<file path="config.mk">
export PLATFORM = ihp-sg13g2
export DESIGN_NAME = csa_seq_adder
export DESIGN_NICKNAME = d
export VERILOG_FILES = /design/src/rtl/csa_seq_adder.sv
export SDC_FILE = /design/constraint.sdc
export NUM_CORES = 1
export LEC_CHECK = 0
export BUFFER_PORTS_ARGS = -buffer_cell sg13g2_buf_2
export CAP_MARGIN = 20
export CORE_UTILIZATION = 60
export DETAILED_ROUTE_END_ITERATION = 7
export GPL_TIMING_DRIVEN = 0
export PLACE_DENSITY = 0.87
export SYNTH_ARGS = -nofsm -noshare
export SYNTH_HDL_FRONTEND = slang
export SYNTH_SLANG_ARGS = --single-unit
export TNS_END_PERCENT = 50
</file>
<file path="constraint.sdc">
create_clock -name CLK -period 5.5 [get_ports CLK]
set_input_delay 1.1 -clock CLK [delete_from_list [all_inputs] [get_ports CLK]]
set_output_delay 1.1 -clock CLK [all_outputs]
set_load 0.02 [all_outputs]
</file>
<file path="src/rtl/csa_seq_adder.sv">
// ============================================================================
//  Module   : csa_seq_adder
//  Purpose  : Multi-cycle carry-select adder, one BLOCK-bit slice per clock,
//             with a START/BUSY/DONE handshake. The optional OVF port is
//             enabled by defining CSA_OVF_EN.
//  Revision : 1.0  initial release
// ============================================================================
`default_nettype none

module csa_seq_adder #(
  parameter int WIDTH = 16,
  parameter int BLOCK = 4
) (
  input  logic             CLK,
  input  logic             RST,
  input  logic             START,
  input  logic [WIDTH-1:0] A,
  input  logic [WIDTH-1:0] B,
  input  logic             CIN,
  output logic             BUSY,
  output logic             DONE,
  output logic [WIDTH-1:0] SUM,
`ifdef CSA_OVF_EN
  output logic             OVF,
`endif
  output logic             COUT
);

  localparam int NBLK = WIDTH / BLOCK;
  localparam int IW   = (NBLK > 1) ? $clog2(NBLK) : 1;
  localparam logic [IW-1:0] LAST_IDX = IW'(NBLK - 1);

  typedef enum logic [1:0] {
    S_IDLE = 2'd0,
    S_RUN  = 2'd1,
    S_FIN  = 2'd2
  } state_t;

  state_t           state_q;
  logic [IW-1:0]    idx_q;
  logic             carry_q;
  logic [WIDTH-1:0] a_q;
  logic [WIDTH-1:0] b_q;
  logic [WIDTH-1:0] res_q;

  logic [WIDTH-1:0] res_d;
  logic             carry_d;
  logic [BLOCK-1:0] a_slc;
  logic [BLOCK-1:0] b_slc;
  logic [BLOCK:0]   s0;
  logic [BLOCK:0]   s1;
  logic [BLOCK:0]   sel;
  int               base;
`ifdef CSA_OVF_EN
  logic             ovf_d;
`endif

  // Both candidate sums are formed every cycle; the registered carry picks one.
  always_comb begin
    base    = int'(idx_q) * BLOCK;
    a_slc   = a_q[base +: BLOCK];
    b_slc   = b_q[base +: BLOCK];
    s0      = {1'b0, a_slc} + {1'b0, b_slc};
    s1      = s0 + {{BLOCK{1'b0}}, 1'b1};
    sel     = carry_q ? s1 : s0;
    res_d   = res_q;
    res_d[base +: BLOCK] = sel[BLOCK-1:0];
    carry_d = sel[BLOCK];
`ifdef CSA_OVF_EN
    // Carry into the MSB is recovered from the MSB sum bit and its operands.
    ovf_d   = (a_q[WIDTH-1] ^ b_q[WIDTH-1] ^ res_d[WIDTH-1]) ^ carry_d;
`endif
  end

  always_ff @(posedge CLK or posedge RST) begin
    if (RST) begin
      state_q <= S_IDLE;
      idx_q   <= '0;
      carry_q <= 1'b0;
      a_q     <= '0;
      b_q     <= '0;
      res_q   <= '0;
      BUSY    <= 1'b0;
      DONE    <= 1'b0;
      SUM     <= '0;
      COUT    <= 1'b0;
`ifdef CSA_OVF_EN
      OVF     <= 1'b0;
`endif
    end else begin
      case (state_q)
        S_IDLE: begin
          if (START) begin
            a_q     <= A;
            b_q     <= B;
            carry_q <= CIN;
            idx_q   <= '0;
            res_q   <= '0;
            BUSY    <= 1'b1;
            state_q <= S_RUN;
          end
        end
        S_RUN: begin
          res_q   <= res_d;
          carry_q <= carry_d;
          if (idx_q == LAST_IDX) begin
            idx_q   <= '0;
            SUM     <= res_d;
            COUT    <= carry_d;
`ifdef CSA_OVF_EN
            OVF     <= ovf_d;
`endif
            DONE    <= 1'b1;
            BUSY    <= 1'b0;
            state_q <= S_FIN;
          end else begin
            idx_q <= idx_q + 1'b1;
          end
        end
        S_FIN: begin
          DONE    <= 1'b0;
          state_q <= S_IDLE;
        end
        default: begin
          state_q <= S_IDLE;
          BUSY    <= 1'b0;
          DONE    <= 1'b0;
        end
      endcase
    end
  end

endmodule

`default_nettype wire

</file>
==> results of run 1 <==
## per-layer routing
| layer | global-route usage [%] | share of wire [%] | routed length [µm] | vias to the layer above |
|---|---|---|---|---|
| Metal2 | 20.4 | 52 | 5180 | 1018 |
| Metal1 | - | - | - | 1137 |
| Metal5 | 0 | 0 | 0 | - |
| Metal4 | 0 | 2.7 | 272 | 0 |
| Metal3 | 13.2 | 45 | 4460 | 49 |
## cell families (layout without fill, tap and decap cells)
kind of cell              count (synthesis)  after routing  share of synthesized area (%)
AOI/OAI and AO/OA                        35             35                           6.12
xor gates and xnor gates                 12             12                           3.06
buffers and inverters                    19            124                           3.44
DFF                                      68             68                           58.5
muxes                                    53             53                           20.0
and+or+nand+nor                          59             59                           8.86
## area by class of cell
class                   instances  area (µm²)  share of cell area [%]
clock buffers                  17         392                    5.76
repair buffers                 76         650                    9.55
flip-flops and latches         68        3330                    49.0
inverters                       8        45.4                   0.667
clock inverters                12        65.3                   0.960
plain buffers                  11         151                    2.21
multi-input cells             159        2170                    31.9
## how the worst max path moves through the flow
stage           from  endpoint  slack, ps  cells past startpoint
3_3_place_gp     RST    SUM[4]       2620                      2
3_5_place_dp   START   a_q[13]       3070                      6
2_1_floorplan    RST      BUSY       3000                      1
6_report       START   b_q[12]       3440                      6
5_1_grt        START   a_q[13]       3340                      6
4_1_cts        START   a_q[13]       3420                      6
## cells in the mapped netlist
library cell,count,area share [%]
sg13g2_a21o_1,6,1.3
sg13g2_a21oi_1,3,0.48
sg13g2_a221oi_1,1,0.25
sg13g2_a22oi_1,2,0.38
sg13g2_and2_1,2,0.32
sg13g2_buf_1,6,0.76
sg13g2_buf_16,1,0.80
sg13g2_buf_2,1,0.16
sg13g2_buf_4,2,0.51
sg13g2_buf_8,1,0.41
sg13g2_dfrbpq_1,68,58
sg13g2_inv_1,7,0.67
sg13g2_inv_2,1,0.13
sg13g2_mux2_1,44,14
sg13g2_mux4_1,9,6.0
sg13g2_nand2_1,24,3.1
sg13g2_nand2b_1,5,0.80
sg13g2_nand3_1,9,1.4
sg13g2_nand4_1,1,0.19
sg13g2_nor2_1,10,1.3
sg13g2_nor2b_1,2,0.32
sg13g2_o21ai_1,23,3.7
sg13g2_or3_1,2,0.45
sg13g2_or4_1,4,1.0
sg13g2_xnor2_1,4,1.0
sg13g2_xor2_1,8,2.0
## sequential cells by signal, indices dropped and copies added, names as in the netlist
name and flops:
SUM 16, state_q 2, res_q 12, COUT 1, a_q 16, idx_q 2
BUSY 1, carry_q 1, b_q 16, DONE 1
## worst max-delay path, delay by kind of cell
family / cells / cell delay, ps
buffers and inverters: 3 / 520
multiplexers: 1 / 230
AND/OR/NAND/NOR: 2 / 420
## through the flow
step	hold WS, ps	instances	setup slack, ps
after floorplan	262	246	3000
after global placement	271	300	2620
after detailed placement	280	322	3070
after CTS	289	351	3420
after global routing	298	351	3340
final	288	351	3440
==> flow_results.xml, run 1 <==
<?xml version="1.0" encoding="UTF-8"?>
<metrics>
  <group name="status">
    <metric name="result_of_the_run" unit="">complete, but fails checks</metric>
    <metric name="violations" unit="">fanout limit</metric>
  </group>
  <group name="placement">
    <metric name="io_buffers" unit="">54</metric>
    <metric name="dpl_hpwl" unit="mm">7.57</metric>
    <metric name="final_weighted_congestion_in_routability_driven_placement" unit="">0.496</metric>
    <metric name="placed_cell_area" unit="µm²">6340</metric>
  </group>
  <group name="floorplanning">
    <metric name="start_util" unit="%">62.2</metric>
    <metric name="floorplan.tapcells" unit="">0</metric>
    <metric name="die_height" unit="µm">132</metric>
    <metric name="floorplan.rows" unit="">25</metric>
    <metric name="die_area" unit="µm²">17500</metric>
    <metric name="boundaryPins" unit="">55</metric>
    <metric name="dieWidth" unit="µm">132</metric>
    <metric name="coreArea" unit="µm²">9160</metric>
  </group>
  <group name="sta">
    <metric name="finalCriticalPeriod" unit="ps">2060</metric>
    <metric name="setup_viol" unit="">0</metric>
    <metric name="setup_repair_after_global_routing_missed_its_margin" unit="">false</metric>
    <metric name="count_of_final_hold_check_violations" unit="">0</metric>
    <metric name="fmax" unit="GHz">0.486</metric>
    <metric name="period_share" unit="%">37.4</metric>
    <metric name="worst_pin_slew" unit="ps">310</metric>
    <metric name="fanout_violations" unit="">1</metric>
    <metric name="max_slew_margin" unit="%">87.7</metric>
    <metric name="setup-tns-final" unit="ps">0</metric>
    <metric name="slew_violations" unit="">0</metric>
    <metric name="worst_clock_skew" unit="ps">5.48</metric>
  </group>
  <group name="worst_setup_path">
    <metric name="crit-reg2reg-capture" unit="">res_q[7]</metric>
    <metric name="path_class" unit="">input port to flop</metric>
    <metric name="critical_path.startpoint_type" unit="">input port</metric>
    <metric name="worst-r2r-cell-count" unit="">9</metric>
    <metric name="rr_startpoint" unit="">idx_q[0]</metric>
    <metric name="timing.critical_path.to_type" unit="">flop</metric>
    <metric name="worstPathCellList" unit="">buf_2 &gt; nand2b_1 &gt; nor2_1 &gt; buf_1 &gt; buf_1 &gt; mux2_1</metric>
    <metric name="critical-path-slowest-cell" unit="">sg13g2_nor2_1</metric>
    <metric name="critPathMaxStageDelay" unit="ps">290</metric>
    <metric name="cp_common_cell" unit="">sg13g2_buf_1</metric>
    <metric name="crit_arrival" unit="ps">2270</metric>
    <metric name="setup.reg_to_reg.worst_slack" unit="ps">3710</metric>
    <metric name="critical_path_required" unit="ps">5710</metric>
    <metric name="critical_path_peak_fanout" unit="">8</metric>
  </group>
  <group name="finish">
    <metric name="finalCoreUtilization" unit="%">74.2</metric>
    <metric name="final_design_area_no_fill" unit="µm²">6800</metric>
    <metric name="design.final.nets" unit="">377</metric>
    <metric name="diodes" unit="">0</metric>
    <metric name="area_growth" unit="%">19.4</metric>
    <metric name="nFillCells" unit="">367</metric>
    <metric name="final_cell_mix" unit="">sg13g2_dfrbpq_1, sg13g2_buf_2, sg13g2_mux2_1</metric>
    <metric name="drive_above_1_share" unit="%">21.9</metric>
    <metric name="final_common_cell" unit="">sg13g2_dfrbpq_1</metric>
  </group>
  <group name="clocking">
    <metric name="cts_inserted_buffers" unit="">17</metric>
    <metric name="tritoncts" unit="">built</metric>
    <metric name="cts_root_buffer" unit="">sg13g2_buf_4</metric>
    <metric name="cts_buffer_depth" unit="">2</metric>
    <metric name="cts.htree.levels" unit="">4</metric>
    <metric name="numClockSinks" unit="">68</metric>
    <metric name="cts.repair_timing.setup_buffer_count" unit="">0</metric>
    <metric name="postCtsResizedCells" unit="">0</metric>
    <metric name="hold_fix_buffers_at_cts" unit="">0</metric>
    <metric name="clk-insertion-delay-late" unit="ps">330</metric>
    <metric name="clk_transition_reported_paths" unit="ps">40</metric>
  </group>
  <group name="synthesis">
    <metric name="post_synth_design_cell_area" unit="µm²">5700</metric>
    <metric name="synth-seq-area-share" unit="%">58.5</metric>
    <metric name="synth_cells" unit="">246</metric>
    <metric name="syn_avg_cell_area" unit="µm²">23.2</metric>
    <metric name="yosys_warnings" unit="">1</metric>
    <metric name="ys_ff_latch" unit="">68</metric>
    <metric name="syn-num-nets" unit="">282</metric>
    <metric name="yosys.cell_types.count" unit="">26</metric>
  </group>
  <group name="route">
    <metric name="postRouteWirelength" unit="mm">9.91</metric>
    <metric name="route.vias.total" unit="">2204</metric>
    <metric name="drt-vias-per-instance" unit="">6.28</metric>
    <metric name="route.antenna.remaining_nets" unit="">0</metric>
    <metric name="drt_pre_antenna_iters" unit="">4</metric>
    <metric name="drt_iter0_drc" unit="">132</metric>
    <metric name="remaining_drc_errors" unit="">0</metric>
    <metric name="detail_route.wl_per_cell" unit="µm">28.2</metric>
  </group>
  <group name="worst_hold_path">
    <metric name="worst_hold_path_type" unit="">flop to flop</metric>
    <metric name="whs_endpoint" unit="">res_q[9]</metric>
    <metric name="min_delay_path_depth" unit="">2</metric>
    <metric name="hold_path_startpoint" unit="">res_q[9]</metric>
  </group>
  <group name="global_route">
    <metric name="grt_usage" unit="%">8.19</metric>
    <metric name="grt_remaining_overflow" unit="">0</metric>
    <metric name="grt_start_max_net_pins" unit="">17</metric>
    <metric name="number_of_global_route_vias_before_repair" unit="">2377</metric>
    <metric name="grt_pass1_wl" unit="mm">15.7</metric>
    <metric name="grt_antenna_before_repair" unit="">0</metric>
  </group>
  <group name="flow_run">
    <metric name="maxCapViolations" unit="">0</metric>
  </group>
</metrics>
Power of run 1 is left out: the tool's default activity adds up to more than one toggle a clock period on the data nets, which glitch-free logic cannot reach.
==> inputs of run 2 (changes only) <==
- CORE_UTILIZATION: 60 -> 56
- PLACE_DENSITY: 0.87 -> 0.82
- clock period: 5.5 -> 2 ns (I/O delays scaled with it)
==> run 2 against run 1 <==
  * The flow still finishes with violations (fanout limit)
  * Final area down 0.11%
  * Final cell count shrank 0.28%
  * Critical path depth up 3
  * Die area grew 5.2%
  * Flip-flop and latch count is the same
  * Utilization is 5.3 points lower
  * Highest routed layer is now Metal5
==> flow_results.xml, run 2 (synthesized netlist as in run 1, its figures left out) <==
<?xml version="1.0" encoding="UTF-8"?>
<metrics>
  <group name="clocking">
    <metric name="hold_fix_buffers_at_cts" unit="">0</metric>
    <metric name="numClockSinks" unit="">68</metric>
    <metric name="cts_root_buffer" unit="">sg13g2_buf_4</metric>
    <metric name="clk-insertion-delay-late" unit="ps">330</metric>
    <metric name="cts.repair_timing.setup_buffer_count" unit="">0</metric>
    <metric name="cts.htree.levels" unit="">4</metric>
    <metric name="cts_inserted_buffers" unit="">17</metric>
    <metric name="postCtsResizedCells" unit="">0</metric>
    <metric name="cts_buffer_depth" unit="">2</metric>
    <metric name="clk_transition_reported_paths" unit="ps">30</metric>
    <metric name="tritoncts" unit="">built</metric>
  </group>
  <group name="route">
    <metric name="route.antenna.remaining_nets" unit="">0</metric>
    <metric name="detail_route.wl_per_cell" unit="µm">27.4</metric>
    <metric name="route.vias.total" unit="">2146</metric>
    <metric name="remaining_drc_errors" unit="">0</metric>
    <metric name="drt_pre_antenna_iters" unit="">4</metric>
    <metric name="drt_iter0_drc" unit="">144</metric>
    <metric name="drt-vias-per-instance" unit="">6.13</metric>
    <metric name="postRouteWirelength" unit="mm">9.60</metric>
  </group>
  <group name="floorplanning">
    <metric name="die_height" unit="µm">136</metric>
    <metric name="coreArea" unit="µm²">9860</metric>
    <metric name="dieWidth" unit="µm">136</metric>
    <metric name="floorplan.rows" unit="">26</metric>
    <metric name="die_area" unit="µm²">18500</metric>
    <metric name="start_util" unit="%">57.8</metric>
    <metric name="floorplan.tapcells" unit="">0</metric>
    <metric name="boundaryPins" unit="">55</metric>
  </group>
  <group name="status">
    <metric name="result_of_the_run" unit="">complete, but fails checks</metric>
    <metric name="violations" unit="">fanout limit</metric>
  </group>
  <group name="finish">
    <metric name="final_common_cell" unit="">sg13g2_dfrbpq_1</metric>
    <metric name="final_design_area_no_fill" unit="µm²">6790</metric>
    <metric name="drive_above_1_share" unit="%">22.0</metric>
    <metric name="nFillCells" unit="">449</metric>
    <metric name="design.final.nets" unit="">376</metric>
    <metric name="diodes" unit="">0</metric>
    <metric name="area_growth" unit="%">19.3</metric>
    <metric name="reg.largest.list" unit="">SUM (16), a_q (16), b_q (16)</metric>
    <metric name="final_cell_mix" unit="">sg13g2_dfrbpq_1, sg13g2_buf_2, sg13g2_mux2_1</metric>
  </group>
  <group name="global_route">
    <metric name="grt_start_max_net_pins" unit="">17</metric>
    <metric name="grt_pass1_wl" unit="mm">14.7</metric>
    <metric name="grt_usage" unit="%">7.50</metric>
    <metric name="grt_remaining_overflow" unit="">0</metric>
    <metric name="grt_antenna_before_repair" unit="">0</metric>
    <metric name="number_of_global_route_vias_before_repair" unit="">2303</metric>
  </group>
  <group name="sta">
    <metric name="worst_clock_skew" unit="ps">3.97</metric>
    <metric name="finalCriticalPeriod" unit="ps">1810</metric>
    <metric name="setup_repair_after_global_routing_missed_its_margin" unit="">false</metric>
    <metric name="fanout_violations" unit="">1</metric>
    <metric name="worst_pin_slew" unit="ps">298</metric>
    <metric name="slew_violations" unit="">0</metric>
    <metric name="setup_viol" unit="">0</metric>
    <metric name="max_slew_margin" unit="%">88.1</metric>
    <metric name="period_share" unit="%">90.6</metric>
    <metric name="count_of_final_hold_check_violations" unit="">0</metric>
    <metric name="fmax" unit="GHz">0.552</metric>
  </group>
  <group name="placement">
    <metric name="io_buffers" unit="">54</metric>
    <metric name="final_weighted_congestion_in_routability_driven_placement" unit="">0.504</metric>
    <metric name="dpl_hpwl" unit="mm">7.40</metric>
    <metric name="placed_cell_area" unit="µm²">6340</metric>
  </group>
  <group name="flow_run">
    <metric name="maxCapViolations" unit="">0</metric>
  </group>
  <group name="worst_setup_path">
    <metric name="critical_path_required" unit="ps">2210</metric>
    <metric name="critical_path_peak_fanout" unit="">8</metric>
    <metric name="path_class" unit="">flop to flop</metric>
    <metric name="timing.critical_path.to_type" unit="">flop</metric>
    <metric name="crit_arrival" unit="ps">2020</metric>
    <metric name="critical_path.startpoint_type" unit="">flop</metric>
  </group>
  <group name="worst_hold_path">
    <metric name="worst_hold_path_type" unit="">input port to flop</metric>
  </group>
</metrics>
run 2: changes by cell type in the layout (fill, tap and decap cells not counted):
cell / previous run / this run
sg13g2_buf_1: 28 / 27
run 2: final cells by class:
class | count | area (µm²) | area share (%)
sequential | 68 | 3330 | 49.0
inverter | 8 | 45.4 | 0.668
clock buffer | 17 | 392 | 5.77
clock inverter | 12 | 65.3 | 0.961
multi-input combinational | 159 | 2170 | 31.9
timing repair buffer | 75 | 642 | 9.45
buffer | 11 | 151 | 2.22
run 2: per-layer routing:
layer   track usage [%]  vias up  wire, µm
Metal2             18.6      962      5160
Metal1                -     1137         -
Metal4            0.128        2       168
Metal5                0        -         6
Metal3             12.0       45      4270
run 2: worst paths after layout:
path                       cells after the start  slack, ps      from       end
setup / recovery                               9        190  idx_q[0]  res_q[3]
hold / removal                                 2        250      A[7]    a_q[7]
setup reg to reg                               9        190  idx_q[0]  res_q[3]
hold reg to reg                                2        280  res_q[1]  res_q[1]
max in group asynchronous                      5        970       RST    b_q[6]
min in group asynchronous                      3        460       RST  idx_q[1]
run 2: worst max-delay path, cell delays in order, from the launching register on:
cell and delay, ps:
sg13g2_dfrbpq_1 210, sg13g2_buf_16 100, sg13g2_buf_4 90, sg13g2_buf_1 220, sg13g2_mux4_1 340, sg13g2_a221oi_1 200
sg13g2_buf_4 160, sg13g2_buf_1 160, sg13g2_or4_1 140, sg13g2_nand3_1 70
run 2: metrics by stage:
stage          setup WS (ps)  instances  hold slack, ps  utilization (%)  TNS [ps]
3_3_place_gp            -200        300             271             62.7    -12790
4_1_cts                  190        350             241             68.9         0
3_5_place_dp             201        321             275             64.3         0
6_report                 188        350             254             68.9         0
2_1_floorplan            204        246             262                -         0
5_1_grt                 64.5        350             218             68.9         0
Power of run 2 is left out for the same reason.
==> inputs of run 3 (changes only) <==
- ABC_AREA: not set -> 1
- CAP_MARGIN: 20 -> 5
- CORE_UTILIZATION: 56 -> 50
- PLACE_DENSITY: 0.82 -> 0.77
- clock period: 2 -> 1.64 ns (I/O delays scaled with it)
==> run 3 against run 2 <==
  * The run still ends with fanout limit unresolved
  * Worst hold slack worse by 79 ps
  * Count of clock-buffer cells in the layout unchanged
  * Final area up 8.4%
  * Setup slack worse by 120 ps
  * Largest cell class unchanged
==> flow_results.xml, run 3 <==
<?xml version="1.0" encoding="UTF-8"?>
<metrics>
  <group name="placement">
    <metric name="dpl_hpwl" unit="mm">8.58</metric>
    <metric name="io_buffers" unit="">54</metric>
    <metric name="placed_cell_area" unit="µm²">6510</metric>
    <metric name="final_weighted_congestion_in_routability_driven_placement" unit="">0.498</metric>
  </group>
  <group name="clocking">
    <metric name="cts.htree.levels" unit="">4</metric>
    <metric name="clk-insertion-delay-late" unit="ps">330</metric>
    <metric name="numClockSinks" unit="">68</metric>
    <metric name="cts_buffer_depth" unit="">2</metric>
    <metric name="clk_transition_reported_paths" unit="ps">30</metric>
    <metric name="cts_inserted_buffers" unit="">17</metric>
    <metric name="cts_root_buffer" unit="">sg13g2_buf_4</metric>
    <metric name="tritoncts" unit="">built</metric>
  </group>
  <group name="synthesis">
    <metric name="post_synth_design_cell_area" unit="µm²">5830</metric>
    <metric name="synthTopCellsByArea" unit="">sg13g2_dfrbpq_1, sg13g2_nand2_1, sg13g2_mux2_1, sg13g2_o21ai_1, sg13g2_nand3_1</metric>
    <metric name="ys_ff_latch" unit="">68</metric>
    <metric name="synth_cells" unit="">333</metric>
    <metric name="yosysTopAreaCell" unit="">sg13g2_dfrbpq_1</metric>
    <metric name="synthTopCellsByCount" unit="">sg13g2_nand2_1, sg13g2_dfrbpq_1, sg13g2_o21ai_1</metric>
    <metric name="synth-seq-area-share" unit="%">57.1</metric>
    <metric name="yosys.cell_types.count" unit="">25</metric>
    <metric name="syn_avg_cell_area" unit="µm²">17.5</metric>
    <metric name="yosys_warnings" unit="">1</metric>
    <metric name="synthMostInstantiatedCell" unit="">sg13g2_nand2_1</metric>
    <metric name="synthFlopType" unit="">sg13g2_dfrbpq_1</metric>
    <metric name="synth_largest_type_area_fraction" unit="%">57.1</metric>
    <metric name="syn-num-nets" unit="">369</metric>
  </group>
  <group name="floorplanning">
    <metric name="die_height" unit="µm">143</metric>
    <metric name="die_area" unit="µm²">20400</metric>
    <metric name="coreArea" unit="µm²">11400</metric>
    <metric name="dieWidth" unit="µm">143</metric>
    <metric name="start_util" unit="%">51.2</metric>
    <metric name="floorplan.tapcells" unit="">0</metric>
    <metric name="boundaryPins" unit="">55</metric>
    <metric name="floorplan.rows" unit="">28</metric>
  </group>
  <group name="sta">
    <metric name="fanout_violations" unit="">1</metric>
    <metric name="setup-tns-final" unit="ps">0</metric>
    <metric name="count_of_final_hold_check_violations" unit="">0</metric>
    <metric name="max_slew_margin" unit="%">90.0</metric>
    <metric name="finalCriticalPeriod" unit="ps">1580</metric>
    <metric name="worst_pin_slew" unit="ps">252</metric>
    <metric name="slew_violations" unit="">0</metric>
    <metric name="fmax" unit="GHz">0.635</metric>
    <metric name="period_share" unit="%">96.1</metric>
    <metric name="worst_clock_skew" unit="ps">4.33</metric>
    <metric name="setup_repair_after_global_routing_missed_its_margin" unit="">true</metric>
    <metric name="setup_viol" unit="">0</metric>
  </group>
  <group name="finish">
    <metric name="reg.largest.list" unit="">SUM (16), a_q (16), b_q (16)</metric>
    <metric name="final_common_cell" unit="">sg13g2_nand2_1</metric>
    <metric name="design.final.nets" unit="">492</metric>
    <metric name="final_cell_mix" unit="">sg13g2_nand2_1, sg13g2_dfrbpq_1, sg13g2_buf_2</metric>
    <metric name="drive_above_1_share" unit="%">24.0</metric>
    <metric name="diodes" unit="">0</metric>
    <metric name="final_design_area_no_fill" unit="µm²">7360</metric>
    <metric name="area_growth" unit="%">26.3</metric>
  </group>
  <group name="worst_hold_path">
    <metric name="whs_endpoint" unit="">a_q[7]</metric>
    <metric name="worst_hold_path_type" unit="">input port to flop</metric>
    <metric name="min_delay_path_depth" unit="">3</metric>
    <metric name="hold_path_startpoint" unit="">A[7]</metric>
  </group>
  <group name="worst_setup_path">
    <metric name="crit_arrival" unit="ps">1770</metric>
    <metric name="cp_common_cell" unit="">sg13g2_buf_8</metric>
    <metric name="rr_startpoint" unit="">idx_q[0]</metric>
    <metric name="critical-path-slowest-cell" unit="">sg13g2_dfrbpq_2</metric>
    <metric name="setup.reg_to_reg.worst_slack" unit="ps">60</metric>
    <metric name="critical_path.startpoint_type" unit="">flop</metric>
    <metric name="worstPathCellList" unit="">buf_8 &gt; buf_8 &gt; nor2_2 &gt; buf_8 &gt; a21oi_2 &gt; nand2_2 &gt; xnor2_1 &gt; xor2_1 &gt; xnor2_1 &gt; buf_2 &gt; a21oi_2 &gt; o21ai_1</metric>
    <metric name="critPathMaxStageDelay" unit="ps">230</metric>
    <metric name="crit-reg2reg-capture" unit="">res_q[2]</metric>
    <metric name="critical_path_peak_fanout" unit="">8</metric>
    <metric name="path_class" unit="">flop to flop</metric>
    <metric name="critical_path_required" unit="ps">1840</metric>
    <metric name="worst-r2r-cell-count" unit="">12</metric>
    <metric name="timing.critical_path.to_type" unit="">flop</metric>
  </group>
  <group name="route">
    <metric name="drt_pre_antenna_iters" unit="">4</metric>
    <metric name="postRouteWirelength" unit="mm">11.5</metric>
    <metric name="route.vias.total" unit="">2699</metric>
    <metric name="drt_iter0_drc" unit="">231</metric>
    <metric name="remaining_drc_errors" unit="">0</metric>
    <metric name="drt-vias-per-instance" unit="">5.79</metric>
    <metric name="route.antenna.remaining_nets" unit="">0</metric>
    <metric name="detail_route.wl_per_cell" unit="µm">24.6</metric>
  </group>
  <group name="global_route">
    <metric name="grt_most_used_layer" unit="">Metal2</metric>
    <metric name="grt_remaining_overflow" unit="">0</metric>
    <metric name="grt_pass1_wl" unit="mm">17.5</metric>
    <metric name="grt_antenna_before_repair" unit="">0</metric>
    <metric name="number_of_global_route_vias_before_repair" unit="">2684</metric>
    <metric name="grt_start_max_net_pins" unit="">17</metric>
    <metric name="grt_usage" unit="%">7.87</metric>
    <metric name="grt.metal4_usage" unit="%">0.0684</metric>
    <metric name="use_metal3" unit="%">12.5</metric>
    <metric name="globalRoutemetal2Util" unit="%">19.7</metric>
  </group>
  <group name="status">
    <metric name="violations" unit="">fanout limit</metric>
    <metric name="result_of_the_run" unit="">complete, but fails checks</metric>
  </group>
  <group name="flow_run">
    <metric name="maxCapViolations" unit="">0</metric>
  </group>
</metrics>
[run 3: changes by cell type after synthesis, sizes merged, moves of 4 or more]
cell | previous run | this run
mux2 | 44 | 29
a21o | 6 | 1
mux4 | 9 | 0
a21oi | 3 | 16
xor2 | 8 | 2
nand3 | 9 | 20
or4 | 4 | 0
nor2 | 10 | 19
o21ai | 23 | 31
inv | 8 | 26
nand2 | 24 | 75
nor2b | 2 | 14
[run 3: area by class of cell]
class	instances	area, µm²
inverter	26	154
clock inverter	12	65.3
sequential	68	3330
clock buffer	17	392
buffer	12	160
timing repair buffer	105	989
multi-input combinational	226	2270
fill	530	4020
[run 3: kinds of logic (layout without fill, tap and decap cells)]
kind of cell | Yosys count | after routing | synth area share [%]
simple gates | 139 | 139 | 19.1
flops | 68 | 68 | 57.1
compound gates | 51 | 51 | 8.09
buf+inv | 39 | 172 | 4.92
mux | 29 | 29 | 9.02
xor+xnor | 7 | 7 | 1.74
[run 3: worst max path at each step]
stage	start	slack, ps	cells past startpoint	end
2_1_floorplan	idx_q[1]	290	13	res_q[11]
3_3_place_gp	idx_q[1]	-20	10	res_q[10]
3_5_place_dp	idx_q[0]	-260	12	SUM[10]
4_1_cts	idx_q[0]	8	15	res_q[2]
5_1_grt	idx_q[0]	-40	15	COUT
6_report	idx_q[0]	60	12	res_q[2]
[run 3: routing by layer]
layer   vias up  share of wire (%)  wire length [µm]
Metal3       95                 45              5150
Metal5        -               0.24                28
Metal1     1408                  -                 -
Metal4        3                5.4               624
Metal2     1193                 49              5670
[run 3: critical path, delay by kind of cell (launching register included)]
family,cells,cell delay (ps)
buf+inv,4,410
flops,1,230
xor+xnor,3,430
simple gates,2,150
compound gates,3,220
[run 3: repair_timing]
item | in CTS | in global routing
setup endpoints to repair | 22 | 25
pin swaps | 6 | 14
hold buffers | 0 | 0
gates resized for setup | 13 | 25
gates cloned | 0 | 0
setup buffers | 6 | 19
[run 3: through the flow]
step	hold WS [ps]	setup slack (ps)	instances	utilization [%]
2_1_floorplan	260	287	333	-
3_3_place_gp	265	-18.4	387	55.6
3_5_place_dp	280	-262	413	57.2
4_1_cts	158	7.89	448	62.1
5_1_grt	158	-35.2	466	64.7
6_report	175	64.4	466	64.7
Power of run 3 is left out for the same reason.
